**src/rtl/jtvigil_pkg.sv**
```systemverilog
// Purpose: shared slot indices, arbiter FSM encoding and default SDRAM offsets for the video ROM arbiter.
// Latency: none (constants and a pure helper function only).
// Backpressure: not applicable.
package jtvigil_pkg;

  localparam int NSLOT = 3;

  localparam logic [1:0] SLOT_SCR1 = 2'd0;
  localparam logic [1:0] SLOT_SCR2 = 2'd1;
  localparam logic [1:0] SLOT_OBJ  = 2'd2;

  typedef enum logic [1:0] {
    IDLE = 2'd0,
    REQ  = 2'd1,
    WAIT = 2'd2
  } arb_state_t;

  localparam logic [21:0] SCR1_OFFSET_DEF = 22'h00000;
  localparam logic [21:0] SCR2_OFFSET_DEF = 22'h20000;
  localparam logic [21:0] OBJ_OFFSET_DEF  = 22'h60000;

  // Round-robin successor: scr1 -> scr2 -> obj -> scr1
  function automatic logic [1:0] next_slot(input logic [1:0] s);
    return (s == SLOT_OBJ) ? SLOT_SCR1 : s + 2'd1;
  endfunction

endpackage

```
**src/rtl/jtvigil_rom_slot.sv**
```systemverilog
// Purpose: one-entry ROM word cache for a single video requester; flags hit (ok) and miss (pending).
// Latency: ok is combinational on addr/cs; a fill is visible one clk after the fill strobe.
// Backpressure: none; the requester simply holds cs/addr until ok rises.
module jtvigil_rom_slot (
  input  logic        clk,
  input  logic        rst,
  input  logic [17:0] addr,
  input  logic        cs,
  input  logic        fill,
  input  logic [17:0] fill_addr,
  input  logic [31:0] fill_data,
  output logic        ok,
  output logic        pending,
  output logic [31:0] data
);

  logic        valid;
  logic [17:0] cached_addr;

  // Cache entry: overwritten whole on every fill, cleared by reset
  always_ff @(posedge clk or posedge rst) begin
    if (rst) begin
      valid       <= 1'b0;
      cached_addr <= '0;
      data        <= '0;
    end else if (fill) begin
      valid       <= 1'b1;
      cached_addr <= fill_addr;
      data        <= fill_data;
    end
  end

  // cs low hides the hit but leaves the cached word in place
  assign ok      = cs & valid & (cached_addr == addr);
  assign pending = cs & ~ok;

endmodule

```
**src/rtl/jtvigil_rom_arb.sv**
```systemverilog
// Purpose: shares one SDRAM read port among scr1/scr2/obj with per-requester one-word caches, round-robin.
// Latency: sdram_req rises 1 clk after a miss is seen in IDLE; ok rises 1 clk after sdram_rdy.
// Backpressure: sdram_req/sdram_addr held until sdram_ack; requesters wait on ok.
module jtvigil_rom_arb
  import jtvigil_pkg::*;
#(
  parameter logic [21:0] SCR1_OFFSET = SCR1_OFFSET_DEF,
  parameter logic [21:0] SCR2_OFFSET = SCR2_OFFSET_DEF,
  parameter logic [21:0] OBJ_OFFSET  = OBJ_OFFSET_DEF
) (
  input  logic        rst,
  input  logic        clk,
  input  logic [16:0] scr1_addr,
  input  logic        scr1_cs,
  output logic        scr1_ok,
  output logic [31:0] scr1_data,
  input  logic [17:0] scr2_addr,
  input  logic        scr2_cs,
  output logic        scr2_ok,
  output logic [31:0] scr2_data,
  input  logic [17:0] obj_addr,
  input  logic        obj_cs,
  output logic        obj_ok,
  output logic [31:0] obj_data,
  output logic [21:0] sdram_addr,
  output logic        sdram_req,
  input  logic        sdram_ack,
  input  logic        sdram_rdy,
  input  logic [31:0] sdram_din
);

  arb_state_t  state;
  logic [1:0]  rr;
  logic [1:0]  gnt;
  logic [17:0] gnt_addr;

  logic [17:0] addr_v [NSLOT];
  logic [31:0] data_v [NSLOT];
  logic [2:0]  cs_v, ok_v, pend_v, fill_v;
  logic        fill_now;

  logic [1:0]  pick;
  logic        found;
  logic [17:0] sel_addr;
  logic [21:0] sel_off;

  assign addr_v[0] = {1'b0, scr1_addr};
  assign addr_v[1] = scr2_addr;
  assign addr_v[2] = obj_addr;
  assign cs_v      = {obj_cs, scr2_cs, scr1_cs};

  assign scr1_ok   = ok_v[0];
  assign scr2_ok   = ok_v[1];
  assign obj_ok    = ok_v[2];
  assign scr1_data = data_v[0];
  assign scr2_data = data_v[1];
  assign obj_data  = data_v[2];

  // An ack+rdy in the same REQ cycle counts as ack then rdy, so it fills too
  assign fill_now = ((state == REQ) & sdram_ack & sdram_rdy) | ((state == WAIT) & sdram_rdy);

  for (genvar i = 0; i < NSLOT; i++) begin : g_slot
    assign fill_v[i] = fill_now & (gnt == 2'(i));

    jtvigil_rom_slot u_slot (
      .clk       (clk),
      .rst       (rst),
      .addr      (addr_v[i]),
      .cs        (cs_v[i]),
      .fill      (fill_v[i]),
      .fill_addr (gnt_addr),
      .fill_data (sdram_din),
      .ok        (ok_v[i]),
      .pending   (pend_v[i]),
      .data      (data_v[i])
    );
  end

  // Round-robin pick: first pending slot at or after rr
  always_comb begin
    logic [2:0] idx;
    pick  = rr;
    found = 1'b0;
    idx   = '0;
    for (int k = 0; k < NSLOT; k++) begin
      idx = {1'b0, rr} + 3'(k);
      if (idx >= 3'd3) idx = idx - 3'd3;
      if (!found && pend_v[idx[1:0]]) begin
        pick  = idx[1:0];
        found = 1'b1;
      end
    end
  end

  // Address and SDRAM base of the picked slot
  always_comb begin
    case (pick)
      SLOT_SCR2: begin sel_addr = addr_v[1]; sel_off = SCR2_OFFSET; end
      SLOT_OBJ:  begin sel_addr = addr_v[2]; sel_off = OBJ_OFFSET;  end
      default:   begin sel_addr = addr_v[0]; sel_off = SCR1_OFFSET; end
    endcase
  end

  // Fetch FSM: grant in IDLE, hold request until ack, wait for data, refill cache
  always_ff @(posedge clk or posedge rst) begin
    if (rst) begin
      state      <= IDLE;
      rr         <= SLOT_SCR1;
      gnt        <= SLOT_SCR1;
      gnt_addr   <= '0;
      sdram_addr <= '0;
      sdram_req  <= 1'b0;
    end else begin
      case (state)
        IDLE: begin
          if (found) begin
            gnt        <= pick;
            gnt_addr   <= sel_addr;
            // 22-bit sum wraps naturally
            sdram_addr <= sel_off + {4'd0, sel_addr};
            sdram_req  <= 1'b1;
            state      <= REQ;
          end
        end
        REQ: begin
          if (sdram_ack) begin
            sdram_req <= 1'b0;
            if (sdram_rdy) begin
              rr    <= next_slot(gnt);
              state <= IDLE;
            end else begin
              state <= WAIT;
            end
          end
        end
        WAIT: begin
          if (sdram_rdy) begin
            rr    <= next_slot(gnt);
            state <= IDLE;
          end
        end
        default: begin
          sdram_req <= 1'b0;
          state     <= IDLE;
        end
      endcase
    end
  end

endmodule

```
**config.mk**
```make
export PLATFORM = ihp-sg13g2
export DESIGN_NAME = jtvigil_rom_arb
export DESIGN_NICKNAME = d
export VERILOG_FILES = /design/src/rtl/jtvigil_pkg.sv /design/src/rtl/jtvigil_rom_slot.sv /design/src/rtl/jtvigil_rom_arb.sv
export SDC_FILE = /design/constraint.sdc
export NUM_CORES = 1
export LEC_CHECK = 0
export ABC_AREA = 1
export BUFFER_PORTS_ARGS = -buffer_cell sg13g2_buf_2
export CORE_AREA = 18 18 280 179
export CTS_CLUSTER_SIZE = 5
export DETAILED_ROUTE_END_ITERATION = 8
export DIE_AREA = 0 0 298 197
export HOLD_SLACK_MARGIN = 0.02
export SETUP_SLACK_MARGIN = 0.2
export SYNTH_ARGS = -nofsm -noshare
export SYNTH_HDL_FRONTEND = slang
export SYNTH_SLANG_ARGS = --single-unit
```
**constraint.sdc**
```tcl
create_clock -name clk -period 9.5 [get_ports clk]
set_input_delay 2.85 -clock clk [delete_from_list [all_inputs] [get_ports clk]]
set_output_delay 2.85 -clock clk [all_outputs]
set_load 0.05 [all_outputs]
```
; Word level (Yosys, flattened, before mapping)
; Cells that the tools add are included.
[totals]
output_inout_bits = 122
regBits = 200
[classes]
n_reduce_logical = 11
addsub = 7
muxes = 29
magnitude_cmp = 6
bitwise_logic = 20
n_eq_ne = 12
[ops]
columns = operator, n
row1 = one-hot mux 19 bit (2 select lines), 1
row2 = == test 18 bit, 2
row3 = one-hot mux 18 bit (2 select lines), 1
row4 = two-way mux 2 bit, 13
row5 = adder 22 x 18 -> 22 bit, 1
row6 = == test 18 x 17 -> 1 bit, 1
row7 = AND 1 bit, 15
row8 = < comparator 2 x 3 -> 1 bit (second input constant), 3
row9 = two-way mux 1 bit, 8
row10 = binary-select mux 1 bit (select 2 bit), 3
row11 = == test 2 x 1 -> 1 bit (second input constant), 3
row12 = == test 2 bit (second input constant), 3
row13 = >= comparator 3 x 2 -> 1 bit (second input constant), 2
row14 = inequality test 2 bit (second input constant), 3
row15 = one-hot mux 2 bit (3 select lines), 1
row16 = AND reduction 3 bit, 2
row17 = subtractor 2 bit (second input constant), 3
row18 = logical NOT 2 bit, 2
row19 = NOT 1 bit, 4
row20 = one-hot mux 2 bit (2 select lines), 1
row21 = AND reduction 2 bit, 2
row22 = adder 2 x 1 -> 3 bit (second input constant), 1
row23 = adder 2 x 2 -> 3 bit (second input constant), 1
row24 = one-hot mux 1 bit (3 select lines), 1
row25 = 6 further kinds, 8

; Depth between registers and ports, before layout
; Gate-level depths: netlist of the first run.
[logic_depth]
depth_word = 16
ltp_mapped = 22
mapped_depth_nobuf = 21

; By module
; Synthesis of the first run repeated with hierarchy kept, for this count alone.
[hier_totals]
hier_cells = 964
area_unflattened_um2 = 16772.3
[by_module_without_submodules]
columns = module, n_inst, area_each_um2, seq_area_each_um2, cells_per_inst
row1 = jtvigil_rom_slot, 3, 4436.2, 2498.4, 232
row2 = jtvigil_rom_arb, 1, 3463.7, 1371.7, 268

; Worst setup path after synthesis of the first run
; OpenSTA, ideal clock, no wires.
[synth_path]
path_kind = input-to-output
start = input scr1_cs
end = output scr1_ok
path_buffers = 0
stages = 6
required_ns = 6.650
slack_ns = 2.737
arrival_ns = 3.913
cell_sequence = inv_2 nor3_2 nand2b_1 nor4_1 nand4_1 nor4_1
[synth_via]
elab_chain_len = 2
[synth_rtl]
columns = element, line
row1 = "start, declared", jtvigil_rom_arb.sv:14  ; input logic scr1_cs,
row2 = AND 1 bit (2 in series), jtvigil_rom_slot.sv:34  ; assign ok = cs & valid & (cached_addr == addr);
row3 = "end, declared", jtvigil_rom_arb.sv:15  ; output logic scr1_ok,
; No other way between the ends.

; Worst setup path in the final report of the first run
; Ends and elaborated chain as after synthesis.

==> results of run 1 <==
registers in the layout (all words and copies together) (netlist names):
signal,count
gnt_addr,18
gnt,2
rr,2
g_slot.u_slot.cached_addr,54
sdram_addr,3
g_slot.u_slot.data,96
sdram_req,1
state,2
g_slot.u_slot.valid,3
worst max-delay path: cells and delay by family:
kind	cells	cell delay [ns]
and+or+nand+nor	5	0.73
buffers and inverters	3	0.37
stage by stage:
step                utilization, %  hold WS, ns  area, sq um  setup slack (ns)
floorplan                        -        0.273        16300              2.74
global placement              44.0        0.277        18300              2.65
detailed placement            44.0        0.280        18300              2.68
CTS                           47.8        0.290        19900              2.68
global route                  47.8        0.300        19900              2.58
finish                        47.8        0.288        19900              2.69
logic make-up after synthesis:
family,count (synthesis)
DFF,181
buffers and inverters,175
muxes,1
other,1
xor gates and xnor gates,31
AOI/OAI and AO/OA,198
and+or+nand+nor,473
power breakdown:
| group | switching, mW | internal [mW] | total [mW] |
|---|---|---|---|
| registers | 0.152 | 1.52 | 1.67 |
| logic | 0.953 | 0.414 | 1.37 |
| clock network | 0.246 | 0.503 | 0.750 |
| total | 1.35 | 2.44 | 3.79 |
worst min-delay path by stage:
stage,startpoint,end,cells past startpoint
2_1_floorplan,g_slot[1].u_slot.valid$_DFFE_PP0P_,g_slot[1].u_slot.valid$_DFFE_PP0P_,1
3_3_place_gp,g_slot[1].u_slot.data[30]$_DFFE_PP0P_,g_slot[1].u_slot.data[30]$_DFFE_PP0P_,2
3_5_place_dp,g_slot[2].u_slot.data[29]$_DFFE_PP0P_,g_slot[2].u_slot.data[29]$_DFFE_PP0P_,2
4_1_cts,g_slot[1].u_slot.data[7]$_DFFE_PP0P_,g_slot[1].u_slot.data[7]$_DFFE_PP0P_,2
5_1_grt,g_slot[2].u_slot.data[16]$_DFFE_PP0P_,g_slot[2].u_slot.data[16]$_DFFE_PP0P_,2
6_report,g_slot[2].u_slot.data[27]$_DFFE_PP0P_,g_slot[2].u_slot.data[27]$_DFFE_PP0P_,2
layer usage:
metal	vias up	part of all wire, %	routed length [um]
Metal5	-	0.063	25
Metal4	3	0.76	302
Metal3	72	51	20300
Metal2	3538	48	18900
Metal1	4121	-	-
cells in the final DEF, fill, tap and decap left out, types with 4 or more instances in the layout:
master and instances:
nor2_1 73, nand2_1 235, dfrbpq_1 181, nor4_1 6
xor2_1 15, inv_1 98, buf_16 16, a22oi_1 4
inv_2 19, buf_1 98, o21ai_1 161, nor3_1 4
nand2b_1 15, buf_2 211, nand2_2 18, buf_8 33
nor2b_2 4, nor2_2 11, a21oi_1 29, nor2b_1 30
nand3_1 63, xnor2_1 16, nand4_1 6
area by class of cell:
| class | count | area, sq um |
|---|---|---|
| Fill cell | 2478 | 21700 |
| Inverter | 107 | 630 |
| Multi-Input combinational cell | 703 | 6150 |
| Sequential cell | 181 | 8870 |
| Clock buffer | 49 | 1500 |
| Tie cell | 2 | 14.5 |
| Timing Repair Buffer | 309 | 2630 |
| Clock inverter | 11 | 59.9 |
==> out/qor.csv, run 1 <==
metric,value,unit
synth_mux_area_share,0.111,%
hp-class,flip-flop to flip-flop,
die_y,197,um
clockBufferDepth,3,
clkLatencyLatePin,0.37,ns
finalNetCount,1445,
dieArea,58700,sq um
min_period,6.81,ns
cts_buffers,49,
grt_pass1_vias,8307,
cts-root-buf,buf_8,
path_cells,"buf_2, inv_2, nor3_2, nand2b_1, nor4_1, nand4_1, nor4_1, buf_2",
netlist_top_cells_count,"nand2_1 (235), dfrbpq_1 (181), o21ai_1 (161), inv_1 (87), nor2_1 (73)",
use_metal2,18.5,%
drv_fanout,1,
reg2reg_slack,6.91,ns
relSlewSlack,86.2,%
postCtsSetupRepairBufs,0,
core_area,41500,sq um
synth_simple_gate_area_share,23.6,%
syn_area,16300,sq um
ir_drop,5170,uV
violations,fanout limit,
fp.dieW,298,um
synth_comb_area_leader,simple AND/OR/NAND/NOR gates,
hold_viol,0,
diodes,0,
rsz0062_at_grt,no,
ys.warnings.count,1,
synth-compound-area-share,11.2,%
fin_skew,0.00654,ns
antenna_found_initial,0,
drt_iter0_drc,296,
wire_per_inst,29.0,um
cp_slowest_cell,nor4_1,
busiest_layer,Metal2,
startpoint_type,input port,
power,3.79,mW
endpoint_kind,primary output,
grt_pass1_wl,58700,um
slew_viol_final,0,
r2r_end,gnt_addr[7]$_DFFE_PP0P_,
hold_buffers,0,
gr-usage-all-layers,8.76,%
vias_per_cell,5.68,
postRouteAntennaNets,0,
synth_top_cells_by_area,"dfrbpq_1 (54%), nand2_1 (10%), o21ai_1 (8.9%)",
rows,42,
synthDistinctLibCells,34,
drc,0,
portBuffers,211,
p_per_area,191,nW/um^2
io_pins,214,
max_slew.worst_pin.slew,0.346,ns
grt_max_degree,17,
vias,7734,
tap_cells,0,
synth_cells,1060,
final_layout_size_suffix_gt1_share,23.3,%
htree_levels,5,
tns,0,ns
power_leakage,1470,nW
dp_hpwl,32500,um
status,finished with violations,
cts.sinks,181,
cp.required,6.65,ns
synth_most_common_cell,nand2_1,
syn_to_final_growth,21.5,%
syn_avg_cell_area,15.4,sq um
synth-seq-area-share,54.3,%
routabilityCongestion,0.547,
cts_tree,built,
r2r_start,g_slot[2].u_slot.cached_addr[17]$_DFFE_PP0P_,
ys_seq_elements,181,
period_share,71.6,%
synth_top_area_share,54.3,%
drv_cap,0,
final_cells,1362,
grt_use_metal3,16.6,%
synth_xor_area_share,2.75,%
worstPathArrival,3.96,ns
fmax,147,MHz
cpPeakStageDelay,0.28,ns
crit_end,scr1_ok,
use_metal4,0,%
wl,39600,um
cts.clk_slew.worst_paths,0.03,ns
r2r_cells,16,
dr.pass1.iters,4,
critPathKind,input port to primary output,
setup_viol,0,
synth_top_flop_cell,dfrbpq_1,
crit_path_start,scr1_cs,
yosysTopAreaCell,dfrbpq_1,
grt-ovfl-total,0,
dp_cells,1302,
start_util,39.3,%
crit_fanout,5,
cts_resized,0,
No activity file was read; power rests on OpenSTA's default activity.
==> inputs of run 2 (changes only) <==
==> constraint.sdc (replaced) <==
create_clock -name clk -period 5.7 [get_ports clk]
set_input_delay 1.71 -clock clk [delete_from_list [all_inputs] [get_ports clk]]
set_output_delay 1.71 -clock clk [all_outputs]
set_load 0.05 [all_outputs]
==> run 2 against run 1 <==
Compared with the run above:
- the run still ends with fanout limit unresolved
- global-route usage up 0.18 points
- cell area down 0.22%
- non-clock buffer count down 6
- cell count down 0.44%
- clock power up 68%
- clock skew down 0.0013 ns
- count of clock-buffer cells in the layout unchanged
- register-to-register slack worse by 3.8 ns
- via count up 1.9%
- first-iteration DRC count up 15%
==> out/qor.csv, run 2 (synthesis results as in run 1) <==
metric,value,unit,change
fin_skew,0.00526,ns,-0.00128 ns
violations,fanout limit,,
cts_buffers,49,,unchanged
io_pins,214,,unchanged
grt_max_degree,17,,unchanged
dr.pass1.iters,4,,unchanged
routabilityCongestion,0.543,,-0.59%
cts_resized,0,,unchanged
relSlewSlack,79.5,%,-6.7 points
clkLatencyLatePin,0.37,ns,about the same
critPathKind,input port to primary output,,
drc,0,,unchanged
drt_iter0_drc,341,,+15%
largest_register_ffs,96,,unchanged
final_layout_size_suffix_gt1_share,23.5,%,+0.10 points
fmax,215,MHz,
hp-class,flip-flop to flip-flop,,
hold_viol,0,,unchanged
mostFrequentLayoutCell,nand2_1,,
period_share,81.6,%,
power_leakage,1470,nW,-0.53%
rows,42,,unchanged
grt_pass1_wl,60200,um,+2.5%
startpoint_type,input port,,
drv_cap,0,,unchanged
diodes,0,,unchanged
cts_tree,built,,
dp_cells,1296,,-0.46%
layout_common_cells,"nand2_1 (235), buf_2 (211), dfrbpq_1 (181)",,
grt-ovfl-total,0,,unchanged
tap_cells,0,,unchanged
fill_cells,2518,,+1.6%
slew_viol_final,0,,unchanged
wire_per_inst,29.5,um,+1.6%
cts.sinks,181,,unchanged
core_area,41500,sq um,unchanged
antenna_found_initial,0,,unchanged
wl,40000,um,+1.2%
setup_viol,0,,unchanged
vias_per_cell,5.81,,+2.3%
max_slew.worst_pin.slew,0.513,ns,+0.168 ns
top_register,g_slot.u_slot.data,,
status,finished with violations,,
die_y,197,um,unchanged
p_per_area,319,nW/um^2,+67%
dp_hpwl,32900,um,+1.1%
syn_to_final_growth,21.3,%,
final_cells,1356,,-0.44%
top_regs,"g_slot.u_slot.data: 96 flops, g_slot.u_slot.cached_addr: 54 flops, gnt_addr: 18 flops",,
start_util,39.3,%,unchanged
tns,0,ns,unchanged
portBuffers,211,,unchanged
worstPathArrival,2.94,ns,-1.02 ns
vias,7880,,+1.9%
cts.clk_slew.worst_paths,0.03,ns,about the same
postRouteAntennaNets,0,,unchanged
gr-usage-all-layers,8.94,%,+0.18 points
power,6.33,mW,+67%
rsz0062_at_grt,no,,
drv_fanout,1,,unchanged
grt_pass1_vias,8450,,+1.7%
postCtsSetupRepairBufs,0,,unchanged
dieArea,58700,sq um,unchanged
crit_fanout,5,,unchanged
clockBufferDepth,3,,unchanged
cp.required,3.99,ns,-2.66 ns
ir_drop,3050,uV,-41%
min_period,4.65,ns,
endpoint_kind,primary output,,
cts-root-buf,buf_8,,
hold_buffers,0,,unchanged
finalNetCount,1439,,-0.42%
htree_levels,5,,unchanged
fp.dieW,298,um,unchanged
==> run 2: path summary, 6_finish.rpt <==
path / start / to / slack (ns) / cells past startpoint
worst max-delay path: scr1_cs / scr1_ok / 1.05 / 8
worst min-delay path: g_slot[0].u_slot.data[9]$_DFFE_PP0P_ / g_slot[0].u_slot.data[9]$_DFFE_PP0P_ / 0.29 / 2
worst max register to register: g_slot[2].u_slot.cached_addr[17]$_DFFE_PP0P_ / gnt_addr[3]$_DFFE_PP0P_ / 3.11 / 16
worst min register to register: g_slot[0].u_slot.data[9]$_DFFE_PP0P_ / g_slot[0].u_slot.data[9]$_DFFE_PP0P_ / 0.29 / 2
max in group asynchronous: rst / g_slot[1].u_slot.cached_addr[13]$_DFFE_PP0P_ / 2.70 / 7
min in group asynchronous: rst / g_slot[2].u_slot.data[14]$_DFFE_PP0P_ / 1.78 / 2
==> run 2: layout make-up <==
type	count	area, sq um	area share, %
tie	2	14.5	0.0733
sequential	181	8870	44.8
inverter	107	630	3.18
clock inverter	11	59.9	0.302
timing repair buffer	303	2580	13.0
multi-input combinational	703	6150	31.1
clock buffer	49	1500	7.59
==> run 2: stage by stage <==
step                hold slack, ns  cell area (sq um)  worst slack [ns]  utilization (%)
floorplan                    0.273              16300             0.709                -
global placement             0.277              18200              1.14             43.9
detailed placement           0.281              18200              1.15             43.9
CTS                          0.289              19800              1.15             47.7
global route                 0.301              19800              1.01             47.7
finish                       0.287              19800              1.05             47.7
==> run 2: worst max-delay path, stage by stage <==
cell	delay (ns)
buf_2	0.08
inv_2	0.04
nor3_2	0.14
nand2b_1	0.09
nor4_1	0.12
nand4_1	0.13
nor4_1	0.37
buf_2	0.26
==> run 2: power by group <==
part	switching, mW	internal (mW)	total, mW
Combinational	1.60	0.685	2.29
Sequential	0.253	2.53	2.78
Clock	0.415	0.838	1.26
Total	2.27	4.05	6.33
==> run 2: routing by layer <==
metal	wire length [um]	vias to the layer above	GRT usage, %	part of all wire (%)
Metal4	522	2	0.0737	1.3
Metal2	19100	3667	19.1	48
Metal5	29	-	0	0.072
Metal3	20400	106	16.7	51
Metal1	-	4105	-	-
==> inputs of run 3 (changes only) <==
==> constraint.sdc (replaced) <==
create_clock -name clk -period 4.7 [get_ports clk]
set_input_delay 1.41 -clock clk [delete_from_list [all_inputs] [get_ports clk]]
set_output_delay 1.41 -clock clk [all_outputs]
set_load 0.05 [all_outputs]
==> run 3 against run 2 <==
Compared with the run above:
- critical path depth unchanged
- first-iteration DRC count is 13% lower
- critical endpoint unchanged
- core utilization about the same
- the flow still finishes with violations (fanout limit)
- cell area is essentially flat
- sequential power rose by 21%
- combinational power rose by 20%
- worst setup slack lost 0.22 ns
==> out/qor.csv, run 3 (synthesis results as in run 1) <==
metric,value,unit,change
grt_max_degree,17,,unchanged
seqCellArea,8870,sq um,unchanged
crit_fanout,5,,unchanged
rows,42,,unchanged
fmax,258,MHz,
wire_per_inst,28.8,um,-2.3%
status,finished with violations,,
core_area,41500,sq um,unchanged
grt_pass1_vias,8389,,-0.72%
start_util,39.3,%,unchanged
vias_per_cell,5.72,,-1.5%
largest_register_ffs,96,,unchanged
vias,7764,,-1.5%
portBuffers,211,,unchanged
routabilityCongestion,0.542,,-0.28%
hold_buffers,0,,unchanged
diodes,0,,unchanged
hold_viol,0,,unchanged
tns,0,ns,unchanged
tap_cells,0,,unchanged
drc,0,,unchanged
cts_tree,built,,
drv_cap,0,,unchanged
power_leakage,1470,nW,+0.40%
cts_buffers,49,,unchanged
fp.dieW,298,um,unchanged
drt_iter0_drc,295,,-13%
period_share,82.4,%,
p_per_area,385,nW/um^2,+21%
top_register,g_slot.u_slot.data,,
htree_levels,5,,unchanged
critPathKind,input port to primary output,,
dp_hpwl,32300,um,-1.8%
startpoint_type,input port,,
io_pins,214,,unchanged
mostFrequentLayoutCell,nand2_1,,
rsz0062_at_grt,no,,
syn_to_final_growth,21.3,%,about the same
layout_common_cells,"nand2_1 (235), buf_2 (214), dfrbpq_1 (181)",,
endpoint_kind,primary output,,
wl,39100,um,-2.3%
path_cells,"buf_2, inv_2, nor3_2, nand2b_1, nor4_1, nand4_1, nor4_1, buf_2",,
antenna_found_initial,0,,unchanged
cp_slowest_cell,nor4_1,,
setup_viol,0,,unchanged
cts-root-buf,buf_8,,
cts.clk_slew.worst_paths,0.03,ns,about the same
die_y,197,um,unchanged
worstPathArrival,2.46,ns,-0.48 ns
drv_fanout,1,,unchanged
placed_area,18300,sq um,about the same
cts_resized,0,,unchanged
grt-ovfl-total,0,,unchanged
dieArea,58700,sq um,unchanged
max_slew.worst_pin.slew,0.408,ns,-0.106 ns
finalNetCount,1440,,+0.069%
grt_pass1_wl,59300,um,-1.5%
clockBufferDepth,3,,unchanged
min_period,3.87,ns,
cp.required,3.29,ns,-0.70 ns
slew_viol_final,0,,unchanged
ir_drop,6420,uV,+110%
hp-class,flip-flop to flip-flop,,
relSlewSlack,83.7,%,+4.2 points
multi_input_area,6150,sq um,unchanged
violations,fanout limit,,
fill_cells,2475,,-1.7%
stdcell_area,19800,sq um,about the same
clkLatencyLatePin,0.37,ns,about the same
postRouteAntennaNets,0,,unchanged
final_layout_size_suffix_gt1_share,23.7,%,+0.28 points
top_regs,"g_slot.u_slot.data: 96 flops, g_slot.u_slot.cached_addr: 54 flops, gnt_addr: 18 flops",,
dr.pass1.iters,4,,unchanged
gr-usage-all-layers,8.82,%,-0.11 points
postCtsSetupRepairBufs,0,,unchanged
cpPeakStageDelay,0.25,ns,-0.12 ns
fin_skew,0.00708,ns,+0.00181 ns
cts.sinks,181,,unchanged
-- run 3: changes by cell type in the layout (fill, tap and decap cells not counted) --
cell   previous run  this run
buf_1            92        90
buf_2           211       214
inv_1            98        97
inv_2            19        20
-- run 3: cell type report --
class | instances | area share, %
repair buffers | 304 | 13.1
clock inverters | 11 | 0.302
tie cells | 2 | 0.0732
flip-flops and latches | 181 | 44.7
inverters | 107 | 3.19
multi-input cells | 703 | 31.0
clock buffers | 49 | 7.59
-- run 3: through the flow --
stage / util, % / worst slack (ns) / total power [mW] / hold WS [ns] / cells
finish: 47.7 / 0.828 / 7.63 / 0.285 / 1357
global route: 47.7 / 0.656 / 8.03 / 0.303 / 1357
CTS: 47.7 / 0.743 / 7.67 / 0.290 / 1357
detailed placement: 44.0 / 0.746 / 6.14 / 0.282 / 1297
global placement: 44.0 / 0.726 / 6.10 / 0.278 / 1297
floorplan: - / 0.817 / 5.42 / 0.273 / 1061
-- run 3: report_power, final --
| group | switching [mW] | internal (mW) | total (mW) |
|---|---|---|---|
| Sequential | 0.300 | 3.07 | 3.37 |
| Clock | 0.493 | 1.02 | 1.51 |
| Combinational | 1.92 | 0.835 | 2.75 |
| Total | 2.71 | 4.92 | 7.63 |
-- run 3: path summary, 6_finish.rpt --
path	from	to	slack (ns)	cells past startpoint
hold / removal	g_slot[0].u_slot.data[28]$_DFFE_PP0P_	g_slot[0].u_slot.data[28]$_DFFE_PP0P_	0.28	2
max in group asynchronous	rst	g_slot[2].u_slot.data[22]$_DFFE_PP0P_	2.41	6
min in group asynchronous	rst	state[1]$_DFFE_PP0P_	1.33	2
setup reg to reg	g_slot[1].u_slot.valid$_DFFE_PP0P_	gnt_addr[13]$_DFFE_PP0P_	2.22	19
hold reg to reg	g_slot[0].u_slot.data[28]$_DFFE_PP0P_	g_slot[0].u_slot.data[28]$_DFFE_PP0P_	0.28	2
setup / recovery	scr1_cs	scr1_ok	0.83	8
-- run 3: metal layers --
metal	global-route usage [%]	up-vias	routed length, um
Metal1	-	4106	-
Metal2	18.6	3572	18200
Metal5	0	-	0
Metal4	0	0	451
Metal3	16.8	86	20400
-- run 3: critical path: cells and delay by family --
kind,cells,cell delay (ns)
buffers and inverters,3,0.36
AND/OR/NAND/NOR,5,0.70
